<file path="config.mk">
export PLATFORM = ihp-sg13g2
export DESIGN_NAME = step_ctrl
export DESIGN_NICKNAME = d
export VERILOG_FILES = /design/src/rtl/proc_pkg.sv /design/src/rtl/key_debounce.sv /design/src/rtl/step_ctrl.sv
export SDC_FILE = /design/constraint.sdc
export NUM_CORES = 1
export LEC_CHECK = 0
export ABC_CLOCK_PERIOD_IN_PS = 2020
export BUFFER_PORTS_ARGS = -buffer_cell sg13g2_buf_2
export CAP_MARGIN = 20
export CORE_AREA = 20 20 118 130
export CTS_CLUSTER_SIZE = 8
export DETAILED_ROUTE_END_ITERATION = 16
export DIE_AREA = 0 0 138 150
export PLACE_DENSITY = 0.82
export SYNTH_ARGS = -nofsm -noshare
export SYNTH_HDL_FRONTEND = slang
export SYNTH_SLANG_ARGS = --single-unit
export TNS_END_PERCENT = 20
</file>
<file path="constraint.sdc">
create_clock -name Clk -period 2.02 [get_ports Clk]
set_clock_uncertainty 0.05 [all_clocks]
set_input_delay 0.202 -clock Clk [delete_from_list [all_inputs] [get_ports Clk]]
set_output_delay 0.202 -clock Clk [all_outputs]
set_load 0.01 [all_outputs]
</file>
<file path="src/rtl/proc_pkg.sv">
// Shared definitions for the processor front-panel blocks.
// Holds the step-control FSM state type and the board-level default
// constants (50 MHz clock, 1 ms debounce, 4 Hz auto-run rate).
package proc_pkg;

  localparam int unsigned CLK_HZ              = 50_000_000;
  localparam int unsigned DEBOUNCE_CYCLES_DEF = CLK_HZ / 1000;
  localparam int unsigned RUN_PERIOD_DEF      = CLK_HZ / 4;
  localparam int unsigned CNT_W_DEF           = 16;

  typedef enum logic [1:0] {
    MANUAL = 2'd0,
    RUN    = 2'd1,
    PAUSED = 2'd2
  } step_state_t;

  // Counter width able to hold 0..n-1, never narrower than one bit.
  function automatic int unsigned cnt_width(input int unsigned n);
    return (n <= 32'd2) ? 32'd1 : $clog2(n);
  endfunction

endpackage

</file>
<file path="src/rtl/key_debounce.sv">
// Synchroniser, debouncer and press-event generator for one raw
// active-low push key.
// Ports:
//   clk       - system clock
//   rst_n     - asynchronous active-low reset
//   key_n     - raw key, 0 = pressed, asynchronous to clk
//   pressed   - debounced key level, 1 = held
//   press_evt - one-cycle pulse, one cycle after pressed rises
module key_debounce
  import proc_pkg::*;
#(
  parameter int unsigned DEBOUNCE_CYCLES = DEBOUNCE_CYCLES_DEF
) (
  input  logic clk,
  input  logic rst_n,
  input  logic key_n,
  output logic pressed,
  output logic press_evt
);

  localparam int unsigned DB_W = cnt_width(DEBOUNCE_CYCLES);
  localparam logic [DB_W-1:0] DB_LAST = DB_W'(DEBOUNCE_CYCLES - 32'd1);

  logic            sync1_q, sync2_q;
  logic [DB_W-1:0] db_cnt_q, db_cnt_d;
  logic            pressed_q, pressed_d;
  logic            pressed_dly_q;
  logic            evt_q, evt_d;
  logic            key_lvl;

  // Synchroniser, debounce state and event register; sync flops idle released.
  always_ff @(posedge clk or negedge rst_n) begin
    if (!rst_n) begin
      sync1_q       <= 1'b1;
      sync2_q       <= 1'b1;
      db_cnt_q      <= {DB_W{1'b0}};
      pressed_q     <= 1'b0;
      pressed_dly_q <= 1'b0;
      evt_q         <= 1'b0;
    end else begin
      sync1_q       <= key_n;
      sync2_q       <= sync1_q;
      db_cnt_q      <= db_cnt_d;
      pressed_q     <= pressed_d;
      pressed_dly_q <= pressed_q;
      evt_q         <= evt_d;
    end
  end

  // Count consecutive cycles the synced level disagrees with the accepted
  // level; accept the change only after an unbroken run.
  always_comb begin
    key_lvl   = ~sync2_q;
    db_cnt_d  = db_cnt_q;
    pressed_d = pressed_q;
    if (key_lvl != pressed_q) begin
      if (db_cnt_q == DB_LAST) begin
        pressed_d = ~pressed_q;
        db_cnt_d  = {DB_W{1'b0}};
      end else begin
        db_cnt_d  = db_cnt_q + DB_W'(1);
      end
    end else begin
      db_cnt_d = {DB_W{1'b0}};
    end
    // Rising edge of the accepted level only; release gives no event.
    evt_d = pressed_q & ~pressed_dly_q;
  end

  assign pressed   = pressed_q;
  assign press_evt = evt_q;

endmodule

</file>
<file path="src/rtl/step_ctrl.sv">
// Step-control stage feeding the processor's single-cycle step enable.
// Manual mode: one Step per debounced key press. Run mode: Step every
// RUN_PERIOD cycles, the key toggles pause. Counts issued steps.
// Ports:
//   Clk       - system clock
//   Reset     - asynchronous active-low reset
//   KeyIn     - raw active-low step key
//   RunMode   - 0 manual, 1 auto run (switch, synchronised here)
//   Halt      - synchronous, masks all Step pulses
//   Step      - registered one-cycle step pulse
//   Pressed   - debounced key level
//   Paused    - 1 while auto run is paused
//   StepCount - Step pulses since reset, wraps
module step_ctrl
  import proc_pkg::*;
#(
  parameter int unsigned DEBOUNCE_CYCLES = DEBOUNCE_CYCLES_DEF,
  parameter int unsigned RUN_PERIOD      = RUN_PERIOD_DEF,
  parameter int unsigned CNT_W           = CNT_W_DEF
) (
  input  logic             Clk,
  input  logic             Reset,
  input  logic             KeyIn,
  input  logic             RunMode,
  input  logic             Halt,
  output logic             Step,
  output logic             Pressed,
  output logic             Paused,
  output logic [CNT_W-1:0] StepCount
);

  localparam int unsigned PER_W = cnt_width(RUN_PERIOD);
  localparam logic [PER_W-1:0] PER_LAST = PER_W'(RUN_PERIOD - 32'd1);

  logic             press_evt;
  logic             run_s1_q, run_s2_q;
  step_state_t      state_q, state_d;
  logic [PER_W-1:0] per_cnt_q, per_cnt_d;
  logic             step_q, step_d;
  logic             paused_q, paused_d;
  logic [CNT_W-1:0] count_q, count_d;
  logic             step_req;

  key_debounce #(
    .DEBOUNCE_CYCLES(DEBOUNCE_CYCLES)
  ) u_key (
    .clk      (Clk),
    .rst_n    (Reset),
    .key_n    (KeyIn),
    .pressed  (Pressed),
    .press_evt(press_evt)
  );

  // RunMode synchroniser, FSM state, period counter and registered outputs.
  always_ff @(posedge Clk or negedge Reset) begin
    if (!Reset) begin
      run_s1_q  <= 1'b0;
      run_s2_q  <= 1'b0;
      state_q   <= MANUAL;
      per_cnt_q <= {PER_W{1'b0}};
      step_q    <= 1'b0;
      paused_q  <= 1'b0;
      count_q   <= {CNT_W{1'b0}};
    end else begin
      run_s1_q  <= RunMode;
      run_s2_q  <= run_s1_q;
      state_q   <= state_d;
      per_cnt_q <= per_cnt_d;
      step_q    <= step_d;
      paused_q  <= paused_d;
      count_q   <= count_d;
    end
  end

  // Next-state and step request. A mode change outranks a press, and a
  // press in RUN outranks a period wrap; the outranked event is dropped.
  always_comb begin
    state_d   = state_q;
    per_cnt_d = per_cnt_q;
    step_req  = 1'b0;
    case (state_q)
      MANUAL: begin
        if (run_s2_q) begin
          state_d   = RUN;
          per_cnt_d = {PER_W{1'b0}};
        end else begin
          step_req = press_evt;
        end
      end
      RUN: begin
        if (!run_s2_q) begin
          state_d = MANUAL;
        end else if (press_evt) begin
          state_d = PAUSED;
        end else if (per_cnt_q == PER_LAST) begin
          per_cnt_d = {PER_W{1'b0}};
          step_req  = 1'b1;
        end else begin
          per_cnt_d = per_cnt_q + PER_W'(1);
        end
      end
      PAUSED: begin
        if (!run_s2_q) begin
          state_d = MANUAL;
        end else if (press_evt) begin
          state_d   = RUN;
          per_cnt_d = {PER_W{1'b0}};
        end else begin
          state_d = PAUSED;
        end
      end
      default: begin
        state_d   = MANUAL;
        per_cnt_d = {PER_W{1'b0}};
      end
    endcase
    // Halt drops the request outright: masked steps are never replayed.
    step_d   = step_req & ~Halt;
    count_d  = count_q + {{(CNT_W-1){1'b0}}, step_d};
    paused_d = (state_d == PAUSED);
  end

  assign Step      = step_q;
  assign Paused    = paused_q;
  assign StepCount = count_q;

endmodule

</file>
Yosys cells after proc, flatten, opt, wreduce, memory -nomap -nowiden
Cells that the tools add are included.
{"block": "classes", "reduce_logical": 3, "n_bitwise": 6, "order_cmp": 0, "div_mod_pow": 0, "mul": 0, "shift": 0, "n_eq_ne": 11, "add_sub_neg": 3, "muxes": 20}
{"op": "2-to-1 mux 24 bit", "count": 6}
{"op": "case mux 24 bit (3 select lines)", "count": 1}
{"op": "2-to-1 mux 16 bit", "count": 2}
{"op": "adder 24 x 1 -> 24 bit, second input constant", "count": 1}
{"op": "== test 24 bit, second input constant", "count": 1}
{"op": "adder 16 x 1 -> 16 bit", "count": 1}
{"op": "adder 16 x 1 -> 16 bit, second input constant", "count": 1}
{"op": "== test 16 bit, second input constant", "count": 1}
{"op": "2-to-1 mux 2 bit", "count": 5}
{"op": "!= test 2 bit, second input constant", "count": 4}
{"op": "case mux 2 bit (3 select lines)", "count": 1}
{"op": "AND reduction 5 bit", "count": 1}
{"op": "== test 2 bit, second input constant", "count": 2}
{"op": "2-to-1 mux 1 bit", "count": 4}
{"op": "inverter 1 bit", "count": 4}
{"op": "AND 1 bit", "count": 2}
{"op": "== test 2 x 1 -> 1 bit, second input constant", "count": 1}
{"op": "zero test 2 bit", "count": 1}
{"op": "!= test 2 x 1 -> 1 bit, second input constant", "count": 1}
{"op": "case mux 1 bit (2 select lines)", "count": 1}
{"op": "AND reduction 2 bit", "count": 1}
{"op": "!= test 1 bit", "count": 1}
{"block": "word_totals", "regBits": 67, "romBits": 0, "out_inout_bits": 19, "ramBits": 0, "word_cells": 56, "input_bits": 5, "latch_bits": 0, "n_memories": 0}

Logic depth before layout (Yosys ltp)
Gate-level depths: netlist of run 1.
{"block": "logic_depth", "ltp_word": 7, "mapped_depth": 8, "mapped_depth_nobuf": 5}

By module
From an unflattened synthesis of run 1, not the netlist that was laid out.
{"block": "unflattened", "cells_unflattened": 333, "area_unflattened_um2": 5829.7}
{"module": "step_ctrl", "area_per_inst_um2": 4102.4, "seq_area_each_um2": 2204.5, "instances": 1, "cells_per_inst": 241}
{"module": "key_debounce", "area_per_inst_um2": 1727.3, "seq_area_each_um2": 1028.8, "instances": 1, "cells_per_inst": 92}

Worst setup path before layout of run 1
Ideal clock, no wire load.
{"block": "synth_path", "path_kind": "register -> register", "start": "register per_cnt_q[0]", "end": "register per_cnt_q[23]", "n_path_buf": 1, "setup_slack_ns": 0.702, "arrival_ns": 1.142, "path_stages_with_launch": 7, "path_cell_list": "dfrbpq_1 -> nand4_1 -> nor4_2 -> nand3_1 -> buf_4 -> or3_1 -> a21oi_1"}
{"block": "synth_via", "elab_chain_cells": 5, "word_cells_on_any_way": 6}
{"element": "from (decl)", "line_no": "step_ctrl.sv:38", "rtl": "logic [PER_W-1:0] per_cnt_q, per_cnt_d;"}
{"element": "from (signal assigned)", "line_no": "step_ctrl.sv:60", "rtl": "per_cnt_q <= {PER_W{1'b0}};"}
{"element": "from (signal assigned)", "line_no": "step_ctrl.sv:68", "rtl": "per_cnt_q <= per_cnt_d;"}
{"element": "adder 24 x 1 -> 24 bit / == test 24 bit (equally long branches)", "line_no": "step_ctrl.sv:99, step_ctrl.sv:95"}
{"element": "2-to-1 mux 24 bit *", "line_no": "step_ctrl.sv:95", "rtl": "end else if (per_cnt_q == PER_LAST) begin"}
{"element": "2-to-1 mux 24 bit *", "line_no": "step_ctrl.sv:93", "rtl": "end else if (press_evt) begin"}
{"element": "2-to-1 mux 24 bit *", "line_no": "step_ctrl.sv:91", "rtl": "if (!run_s2_q) begin"}
{"element": "case mux 24 bit (3 select lines) *", "line_no": "step_ctrl.sv:81", "rtl": "case (state_q)"}
Mark *: on every way between the ends. The rest lies on a longest branch, timed or not. The select of a mux whose other input is x is not followed.
A chain may end at the register's enable or synchronous reset.

Worst setup path in the final report of run 1
{"block": "layout_path", "start": "register per_cnt_q[18]", "end": "register count_q[8], in the netlist StepCount[8]"}
{"block": "layout_via", "elab_chain_cells": 7}
{"element": "== test 24 bit", "line_no": "step_ctrl.sv:95"}
{"element": "2-to-1 mux 1 bit", "line_no": "step_ctrl.sv:95"}
{"element": "2-to-1 mux 1 bit", "line_no": "step_ctrl.sv:93"}
{"element": "2-to-1 mux 1 bit", "line_no": "step_ctrl.sv:91"}
{"element": "case mux 1 bit (2 select lines)", "line_no": "step_ctrl.sv:81"}
{"element": "AND 1 bit", "line_no": "step_ctrl.sv:118", "rtl": "step_d = step_req & ~Halt;"}
{"element": "adder 16 x 1 -> 16 bit", "line_no": "step_ctrl.sv:119", "rtl": "count_d = count_q + {{(CNT_W-1){1'b0}}, step_d};"}
{"element": "named net count_d[8]", "line_no": "step_ctrl.sv:41", "rtl": "logic [CNT_W-1:0] count_q, count_d;"}
{"element": "to (signal assigned)", "line_no": "step_ctrl.sv:63", "rtl": "count_q <= {CNT_W{1'b0}};"}
{"element": "to (signal assigned)", "line_no": "step_ctrl.sv:71", "rtl": "count_q <= count_d;"}
{"element": "to (decl)", "line_no": "step_ctrl.sv:41"}
The timed path passes the listed nets, and every way through them passes these cells.

==> flow_metrics.env, run 1 <==
export IMPL_status="finished with violations"
export IMPL_violations="max-fanout violations"
export IMPL_dpl_cell_count=367
export IMPL_grt_max_degree=17
export IMPL_cts_root_buf="buf_4"
export IMPL_critPathKind="reg -> reg"
export IMPL_ys_ff_latch=66
export IMPL_dieArea_um2=20700
export IMPL_fin_nets=393
export IMPL_setup_violations=0
export IMPL_fp_dieH_um=150
export IMPL_p_per_area_nw_per_um2=428
export IMPL_antenna_cells=0
export IMPL_syn_to_final_growth_pct=13.4
export IMPL_h_tree_depth=4
export IMPL_viasPerCell=6.35
export IMPL_min_delay_path_class="in -> async"
export IMPL_grt_pass1_vias=2509
export IMPL_taps=0
export IMPL_cap_viol_max_count=0
export IMPL_first_pass_iters=4
export IMPL_drive_gt1_share_pct=11.8
export IMPL_syn_nets=336
export IMPL_hold_buffers=2
export IMPL_path_buf_inv=1
export IMPL_syn_area_per_cell_um2=17.9
export IMPL_final_cell_mix="dfrbpq_1, nor2_1, nand2_1, buf_1, xor2_1"
export IMPL_grt_usage_pct=6.42
export IMPL_whs_ns=0.0255
export IMPL_cpPeakStageDelay_ns=0.40
export IMPL_ctsResizeCount=0
export IMPL_fillers=517
export IMPL_critPathSlowestCell="nand4_1"
export IMPL_gp_congestion=0.516
export IMPL_antenna_found_initial=0
export IMPL_cts_sinks=66
export IMPL_fin_crit_ns=1.68
export IMPL_cts_setup_buffers=0
export IMPL_final_util_pct=65.0
export IMPL_cts_tree="done"
export IMPL_fin_cells=400
export IMPL_ys_flop_type="dfrbpq_1"
export IMPL_required_ns=2.18
export IMPL_grt_setup_unrepaired="no"
export IMPL_overflow=0
export IMPL_ir_drop_mv=3.14
export IMPL_drt_initial_drc_count=120
export IMPL_drc=0
export IMPL_final_area_um2=6700
export IMPL_cts_buffers=17
export IMPL_dp_slack_ns=0.384
export IMPL_finalPower_mw=2.87
export IMPL_fp_coreArea_um2=10300
export IMPL_start_util_pct=57.3
export IMPL_fin_tns_setup_ns=0
export IMPL_drv_fanout=1
export IMPL_slew_headroom_pct=82.9
export IMPL_cp_max_fo=8
export IMPL_slew_violations=0
export IMPL_yosysSeqAreaShare_pct=54.7
export IMPL_endpoint_kind="flop"
export IMPL_finalHoldViolCount=0
export IMPL_ys_warn_count=1
export IMPL_worstMarginPinSlew_ns=0.428
export IMPL_path_cells="nand4_1, nor4_2, nand4_1, buf_1, a21oi_1, xor2_1"
export IMPL_cp_data_arrival_time_ns=1.84
export IMPL_dp_hpwl_um=6700
export IMPL_syn_inst=331
export IMPL_wl_per_cell_um=22.7
export IMPL_final_common_cell="dfrbpq_1"
export IMPL_cp_start_kind="flop"
export IMPL_synth_cell_types=30
export IMPL_p_leak_nw=259
export IMPL_layout_setup_ws_ns=0.340
export IMPL_io_buffers=23
export IMPL_clk_latency_ns=0.33
export IMPL_placed_cell_area_um2=6200
export IMPL_clock_path_buffers=2
export IMPL_rows=28
export IMPL_io_pins=24
export IMPL_finalCritPeriodShare_pct=83.2
export IMPL_syn_area_um2=5910
export IMPL_finalWirelength_um=9070
export IMPL_timing_fmax_ghz=0.595
export IMPL_num_vias=2541
export IMPL_cp_common_cell="nand4_1"
export IMPL_cp_top_family="simple AND/OR/NAND/NOR gates"
export IMPL_ant_nets=0
export IMPL_grt_pass1_wl_um=15000
export IMPL_die_x_um=138
export IMPL_clk_pin_slew_ns=0.03
==> cell usage after synthesis, types with 3 or more instances <==
master / count / area (um^2)
nor3_1: 10 / 90.7
nand2b_1: 4 / 36.3
nor4_2: 3 / 65.3
or3_2: 3 / 43.5
or3_1: 4 / 50.8
a21oi_1: 20 / 181
and2_1: 9 / 81.6
o21ai_1: 25 / 227
xnor2_1: 14 / 203
nand2_1: 27 / 196
nand3_1: 16 / 145
dfrbpq_1: 66 / 3230
buf_1: 11 / 79.8
inv_1: 9 / 49.0
nor2_1: 31 / 225
nand4_1: 20 / 218
xor2_1: 26 / 377
a21o_1: 7 / 88.9
nor4_1: 4 / 43.5
and4_1: 5 / 72.6
and3_1: 4 / 50.8
==> registers in the layout, summed over array words and instances (netlist names) <==
| signal | flops |
|---|---|
| u_key.sync2_q | 1 |
| u_key.sync1_q | 1 |
| per_cnt_q | 24 |
| u_key.db_cnt_q | 16 |
| u_key.pressed_dly_q | 1 |
| u_key.press_evt | 1 |
| state_q | 1 |
| Paused | 1 |
| run_s1_q | 1 |
| StepCount | 16 |
| u_key.pressed | 1 |
| run_s2_q | 1 |
| Step | 1 |
==> cells by family (layout without fill, tap and decap cells) <==
kind of cell           after synthesis  count (layout)  synth area share, %
buffers and inverters               23              92                 2.73
XOR/XNOR                            40              40                 9.83
multiplexers                         1               1                0.307
AND/OR/NAND/NOR                    147             147                 23.6
AO/OA/AOI/OAI                       54              54                 8.78
flip-flops                          66              66                 54.7
==> worst paths after layout <==
path,startpoint,endpoint,slack (ns),cells past startpoint
min in group Clk,Halt,Step,0.06,4
worst min register to register,run_s1_q,run_s2_q,0.14,0
worst max register to register,per_cnt_q[18],StepCount[8],0.34,6
worst max-delay path,per_cnt_q[18],StepCount[8],0.34,6
worst min-delay path,Reset,per_cnt_q[0],0.03,1
max in group asynchronous,Reset,StepCount[4],1.38,3
==> per-layer routing <==
| metal | share of wire, % | GRT usage, % | wire length (um) |
|---|---|---|---|
| Metal2 | 58 | 17.9 | 5250 |
| Metal3 | 40 | 9.06 | 3610 |
| Metal4 | 2.4 | 0 | 217 |
| Metal5 | 0 | 0 | 0 |
==> power breakdown <==
group	switching (mW)	internal (mW)
clock	0.379	0.617
sequential	0.0149	1.79
combinational	0.0447	0.0233
total	0.439	2.43
==> area by class of cell <==
type | instances | area, um^2 | share of cell area [%]
flip-flops and latches | 66 | 3230 | 48.2
inverters | 9 | 49.0 | 0.731
clock inverters | 14 | 76.2 | 1.14
repair buffers | 52 | 437 | 6.52
clock buffers | 17 | 392 | 5.85
multi-input cells | 242 | 2510 | 37.5
Note: power is estimated with default switching activity, not from simulation.
==> inputs of run 2 (changes only) <==
--- a/config.mk
+++ b/config.mk
@@ -5,7 +5,7 @@
 export SDC_FILE = /design/constraint.sdc
 export NUM_CORES = 1
 export LEC_CHECK = 0
-export ABC_CLOCK_PERIOD_IN_PS = 2020
+export ABC_CLOCK_PERIOD_IN_PS = 1600
 export BUFFER_PORTS_ARGS = -buffer_cell sg13g2_buf_2
 export CAP_MARGIN = 20
 export CORE_AREA = 20 20 118 130
==> constraint.sdc (replaced) <==
create_clock -name Clk -period 1.6 [get_ports Clk]
set_clock_uncertainty 0.05 [all_clocks]
set_input_delay 0.16 -clock Clk [delete_from_list [all_inputs] [get_ports Clk]]
set_output_delay 0.16 -clock Clk [all_outputs]
set_load 0.01 [all_outputs]
==> run 2 against run 1 <==
Compared with the run above: non-clock buffer count grew 8; clock power grew 26%; clock-buffer cell count is the same; wire length grew 3.0%; critical path depth is the same; hold slack lost 0.0031 ns; worst setup slack lost 0.25 ns; critical endpoint is now StepCount[1]; the run still ends with max-fanout violations unresolved; utilization grew 0.72 points.
==> flow_metrics.env, run 2 (synthesis gave the netlist of run 1 again) <==
export IMPL_status="finished with violations"
export IMPL_violations="max-fanout violations"
export IMPL_fin_nets=401
export IMPL_clk_pin_slew_ns=0.03
export IMPL_endpoint_kind="flop"
export IMPL_path_buf_inv=1
export IMPL_grt_max_degree=17
export IMPL_dpl_cell_count=373
export IMPL_grt_usage_pct=6.76
export IMPL_route_metal3_wl_um=3610
export IMPL_slew_headroom_pct=84.1
export IMPL_wl_metal2_um=5490
export IMPL_fillers=486
export IMPL_cpPeakStageDelay_ns=0.23
export IMPL_p_per_area_nw_per_um2=534
export IMPL_critical_path_endpoint="StepCount[1]"
export IMPL_cp_top_family="simple AND/OR/NAND/NOR gates"
export IMPL_p_switching_mw=0.550
export IMPL_cp_max_fo=8
export IMPL_start_util_pct=57.3
export IMPL_viasPerCell=6.28
export IMPL_cp_common_cell="nand4_1"
export IMPL_gp_congestion=0.524
export IMPL_rows=28
export IMPL_h_tree_depth=4
export IMPL_fp_dieH_um=150
export IMPL_finalCritPeriodShare_pct=94.3
export IMPL_finalHoldViolCount=0
export IMPL_cts_sinks=66
export IMPL_r2r_slack_ns=0.09
export IMPL_num_vias=2562
export IMPL_slew_violations=0
export IMPL_p_leak_nw=260
export IMPL_required_ns=1.75
export IMPL_p_sw_share_pct=15.2
export IMPL_io_pins=24
export IMPL_seqPwrFrac_pct=63.0
export IMPL_worstMarginPinSlew_ns=0.399
export IMPL_final_area_um2=6780
export IMPL_cp_start_kind="flop"
export IMPL_ir_drop_mv=4.26
export IMPL_finalWirelength_um=9340
export IMPL_cts_root_buf="buf_4"
export IMPL_critPathSlowestCell="nor4_2"
export IMPL_drt_initial_drc_count=113
export IMPL_rr_worst_depth=6
export IMPL_overflow=0
export IMPL_layout_setup_ws_ns=0.0919
export IMPL_grt_pass1_vias=2653
export IMPL_syn_to_final_growth_pct=14.7
export IMPL_fin_crit_ns=1.51
export IMPL_clock_path_buffers=2
export IMPL_dieArea_um2=20700
export IMPL_cts_tree="done"
export IMPL_largest_register_ffs=24
export IMPL_clk_latency_ns=0.33
export IMPL_drc=0
export IMPL_dp_hpwl_um=6930
export IMPL_setup_violations=0
export IMPL_drive_gt1_share_pct=12.5
export IMPL_regMostFlops="per_cnt_q"
export IMPL_ant_nets=0
export IMPL_antenna_found_initial=0
export IMPL_cts_buffers=17
export IMPL_cap_viol_max_count=0
export IMPL_antenna_cells=0
export IMPL_drv_fanout=1
export IMPL_placed_cell_area_um2=6250
export IMPL_intPower_mw=3.07
export IMPL_grt_pass1_wl_um=15800
export IMPL_crit_start="per_cnt_q[12]"
export IMPL_dp_slack_ns=0.0976
export IMPL_die_x_um=138
export IMPL_power_frac_clock_pct=34.6
export IMPL_io_buffers=23
export IMPL_r2r_start="per_cnt_q[12]"
export IMPL_reg2reg_to="StepCount[1]"
export IMPL_wl_metal4_um=249
export IMPL_first_pass_iters=4
export IMPL_cp_num_cells=6
export IMPL_final_cell_mix="dfrbpq_1, nor2_1, buf_1, nand2_1, buf_2"
export IMPL_whs_ns=0.0224
export IMPL_wl_per_cell_um=22.9
export IMPL_final_common_cell="dfrbpq_1"
export IMPL_fp_coreArea_um2=10300
export IMPL_combPwrFrac_pct=2.4
export IMPL_fin_cells=408
export IMPL_path_cells="nand4_1, nor4_2, nand4_1, buf_2, a21oi_1, xor2_1"
export IMPL_min_delay_path_class="in -> reg"
export IMPL_taps=0
export IMPL_critPathKind="reg -> reg"
export IMPL_cp_data_arrival_time_ns=1.65
export IMPL_timing_fmax_ghz=0.663
[run 2: power by group through the flow]
stage	logic, mW	clock network, mW	registers, mW
finish	0.0882	1.25	2.28
CTS	0.0893	1.28	2.28
global placement	0.0799	0	2.30
floorplan	0.0413	0	2.30
global route	0.0985	1.35	2.28
detailed placement	0.0837	0	2.30
[run 2: final cells by class]
class	instances	area (um^2)	share of cell area (%)
clock buffer	17	392	5.78
clock inverter	14	76.2	1.12
inverter	9	49.0	0.723
multi-input combinational	242	2510	37.1
sequential	66	3230	47.7
timing repair buffer	60	512	7.55
[run 2: worst min path at each step]
stage | start | to | slack [ns] | depth (start not counted)
after floorplan | run_s1_q | run_s2_q | 0.13 | 0
after global placement | run_s1_q | run_s2_q | 0.13 | 0
after detailed placement | u_key.sync1_q | u_key.sync2_q | 0.13 | 0
after CTS | Halt | Step | 0.006 | 4
after global routing | Halt | StepCount[2] | 0.03 | 4
final | Halt | Step | 0.02 | 4
[run 2: metal layers]
layer,vias to the layer above,global-route usage [%],part of all wire [%]
Metal2,1156,18.8,59
Metal4,0,0,2.7
Metal3,53,9.56,39
Metal5,-,0,0
Metal1,1353,-,-
[run 2: through the flow]
step	TNS, ns	power [mW]	util [%]
6_report	0	3.62	65.7
5_1_grt	-0.00934	3.73	65.7
4_1_cts	0	3.64	65.6
3_5_place_dp	0	2.39	60.6
3_3_place_gp	0	2.38	60.6
2_1_floorplan	0	2.34	-
[run 2: worst register-to-register path, stage by stage, from the launching register on]
cell,delay (ns)
dfrbpq_1,0.21
nand4_1,0.22
nor4_2,0.23
nand4_1,0.23
buf_2,0.17
a21oi_1,0.11
xor2_1,0.14
[run 2: repair_timing]
action                     4_1_cts  5_1_grt
setup buffers                    0        1
hold endpoints to repair         4        0
gates resized for setup          0        1
setup endpoints to repair        0       11
hold buffers                     3        0
==> inputs of run 3 (changes only) <==
--- a/config.mk
+++ b/config.mk
@@ -5,7 +5,7 @@
 export SDC_FILE = /design/constraint.sdc
 export NUM_CORES = 1
 export LEC_CHECK = 0
-export ABC_CLOCK_PERIOD_IN_PS = 1600
+export ABC_CLOCK_PERIOD_IN_PS = 1800
 export BUFFER_PORTS_ARGS = -buffer_cell sg13g2_buf_2
 export CAP_MARGIN = 20
 export CORE_AREA = 20 20 118 130
==> constraint.sdc (replaced) <==
create_clock -name Clk -period 1.8 [get_ports Clk]
set_clock_uncertainty 0.05 [all_clocks]
set_input_delay 0.18 -clock Clk [delete_from_list [all_inputs] [get_ports Clk]]
set_output_delay 0.18 -clock Clk [all_outputs]
set_load 0.01 [all_outputs]
==> run 3 against run 2 <==
Compared with the run above: critical endpoint is now StepCount[8]; critical path type unchanged; sequential power decreased by 11%; sequential share of layout area increased by 0.27 points; wire length increased by 0.52%; the run still ends with max-fanout violations unresolved; sequential cell count unchanged.
==> flow_metrics.env, run 3 (synthesis gave the netlist of run 1 again) <==
export IMPL_fp_coreArea_um2=10300
export IMPL_critPathKind="reg -> reg"
export IMPL_fin_cells=405
export IMPL_cts_sinks=66
export IMPL_p_per_area_nw_per_um2=477
export IMPL_wl_per_cell_um=23.2
export IMPL_p_sw_share_pct=15.2
export IMPL_gp_congestion=0.524
export IMPL_status="finished with violations"
export IMPL_cts_setup_buffers=0
export IMPL_slew_violations=0
export IMPL_cts_root_buf="buf_4"
export IMPL_largest_register_ffs=24
export IMPL_seq_area_um2=3230
export IMPL_ant_nets=0
export IMPL_critical_path_endpoint="StepCount[8]"
export IMPL_reg2reg_to="StepCount[8]"
export IMPL_overflow=0
export IMPL_crit_start="per_cnt_q[10]"
export IMPL_fillers=491
export IMPL_drt_initial_drc_count=196
export IMPL_violations="max-fanout violations"
export IMPL_intPower_mw=2.73
export IMPL_finalWirelength_um=9390
export IMPL_h_tree_depth=4
export IMPL_finalHoldViolCount=0
export IMPL_ctsResizeCount=0
export IMPL_ir_drop_mv=4.89
export IMPL_final_util_pct=65.3
export IMPL_io_pins=24
export IMPL_die_x_um=138
export IMPL_grt_usage_pct=6.73
export IMPL_slew_headroom_pct=80.8
export IMPL_dp_hpwl_um=6890
export IMPL_combPwrFrac_pct=2.4
export IMPL_io_buffers=23
export IMPL_num_vias=2550
export IMPL_dpl_cell_count=372
export IMPL_dp_slack_ns=0.164
export IMPL_final_common_cell="dfrbpq_1"
export IMPL_grt_max_degree=17
export IMPL_viasPerCell=6.30
export IMPL_r2r_start="per_cnt_q[10]"
export IMPL_final_cell_mix="dfrbpq_1, buf_1, nor2_1, nand2_1, xor2_1"
export IMPL_finalCritPeriodShare_pct=93.0
export IMPL_drv_fanout=1
export IMPL_setup_violations=0
export IMPL_endpoint_kind="flop"
export IMPL_syn_to_final_growth_pct=14.0
export IMPL_cp_data_arrival_time_ns=1.82
export IMPL_clk_pin_slew_ns=0.03
export IMPL_seqPwrFrac_pct=62.9
export IMPL_dieArea_um2=20700
export IMPL_grt_pass1_wl_um=15600
export IMPL_start_util_pct=57.3
export IMPL_timing_fmax_ghz=0.597
export IMPL_cts_tree="done"
export IMPL_r2r_slack_ns=0.13
export IMPL_cts_buffers=17
export IMPL_antenna_found_initial=0
export IMPL_fp_dieH_um=150
export IMPL_antenna_cells=0
export IMPL_clk_latency_ns=0.33
export IMPL_clock_path_buffers=2
export IMPL_regMostFlops="per_cnt_q"
export IMPL_rows=28
export IMPL_multi_input_area_um2=2510
export IMPL_power_frac_clock_pct=34.6
export IMPL_taps=0
export IMPL_grt_setup_unrepaired="no"
export IMPL_grt_pass1_vias=2491
export IMPL_hold_buffers=2
export IMPL_rr_worst_depth=6
export IMPL_fin_crit_ns=1.67
export IMPL_fin_tns_setup_ns=0
export IMPL_worstMarginPinSlew_ns=0.481
export IMPL_min_delay_path_class="in -> async"
export IMPL_layout_setup_ws_ns=0.126
export IMPL_first_pass_iters=4
export IMPL_required_ns=1.95
export IMPL_fin_nets=398
export IMPL_p_switching_mw=0.490
export IMPL_drc=0
export IMPL_drive_gt1_share_pct=11.6
export IMPL_cp_start_kind="flop"
export IMPL_cp_max_fo=8
export IMPL_cap_viol_max_count=0
export IMPL_p_leak_nw=264
export IMPL_finalPower_mw=3.22
## run 3: critical path, stage by stage, from the launching register on
cell	delay, ns
dfrbpq_1	0.22
nand4_1	0.30
nor4_2	0.23
nand4_1	0.28
buf_1	0.21
a21oi_1	0.13
xor2_1	0.13
## run 3: layer usage
layer / track usage [%] / vias up / routed length (um)
Metal1: - / 1344 / -
Metal2: 18.9 / 1152 / 5440
Metal3: 9.41 / 54 / 3700
Metal4: 0 / 0 / 244
Metal5: 0 / - / 0
## run 3: metrics by stage
stage,area (um^2),hold WS (ns)
5_1_grt,6740,0.0104
2_1_floorplan,5910,0.134
3_3_place_gp,6240,0.134
3_5_place_dp,6240,0.134
4_1_cts,6740,0.0193
6_report,6740,0.0167
## run 3: how the worst min path moves through the flow
stage,slack (ns),start,cells past startpoint,endpoint
2_1_floorplan,0.13,run_s1_q,0,run_s2_q
3_3_place_gp,0.13,u_key.sync1_q,0,u_key.sync2_q
3_5_place_dp,0.13,run_s1_q,0,run_s2_q
4_1_cts,0.02,Reset,1,per_cnt_q[0]
5_1_grt,0.01,Reset,1,per_cnt_q[0]
6_report,0.02,Reset,1,per_cnt_q[0]
## run 3: power by group through the flow
| stage | clock, mW | sequential, mW | combinational, mW |
|---|---|---|---|
| 6_report | 1.11 | 2.02 | 0.0784 |
| 5_1_grt | 1.20 | 2.03 | 0.0884 |
| 2_1_floorplan | 0 | 2.04 | 0.0367 |
| 3_5_place_dp | 0 | 2.04 | 0.0756 |
| 4_1_cts | 1.13 | 2.02 | 0.0792 |
| 3_3_place_gp | 0 | 2.04 | 0.0727 |
## run 3: cell type report
class	count	share of cell area, %
Sequential cell	66	48.0
Multi-Input combinational cell	242	37.3
Timing Repair Buffer	57	7.03
Clock buffer	17	5.82
Clock inverter	14	1.13
Inverter	9	0.727
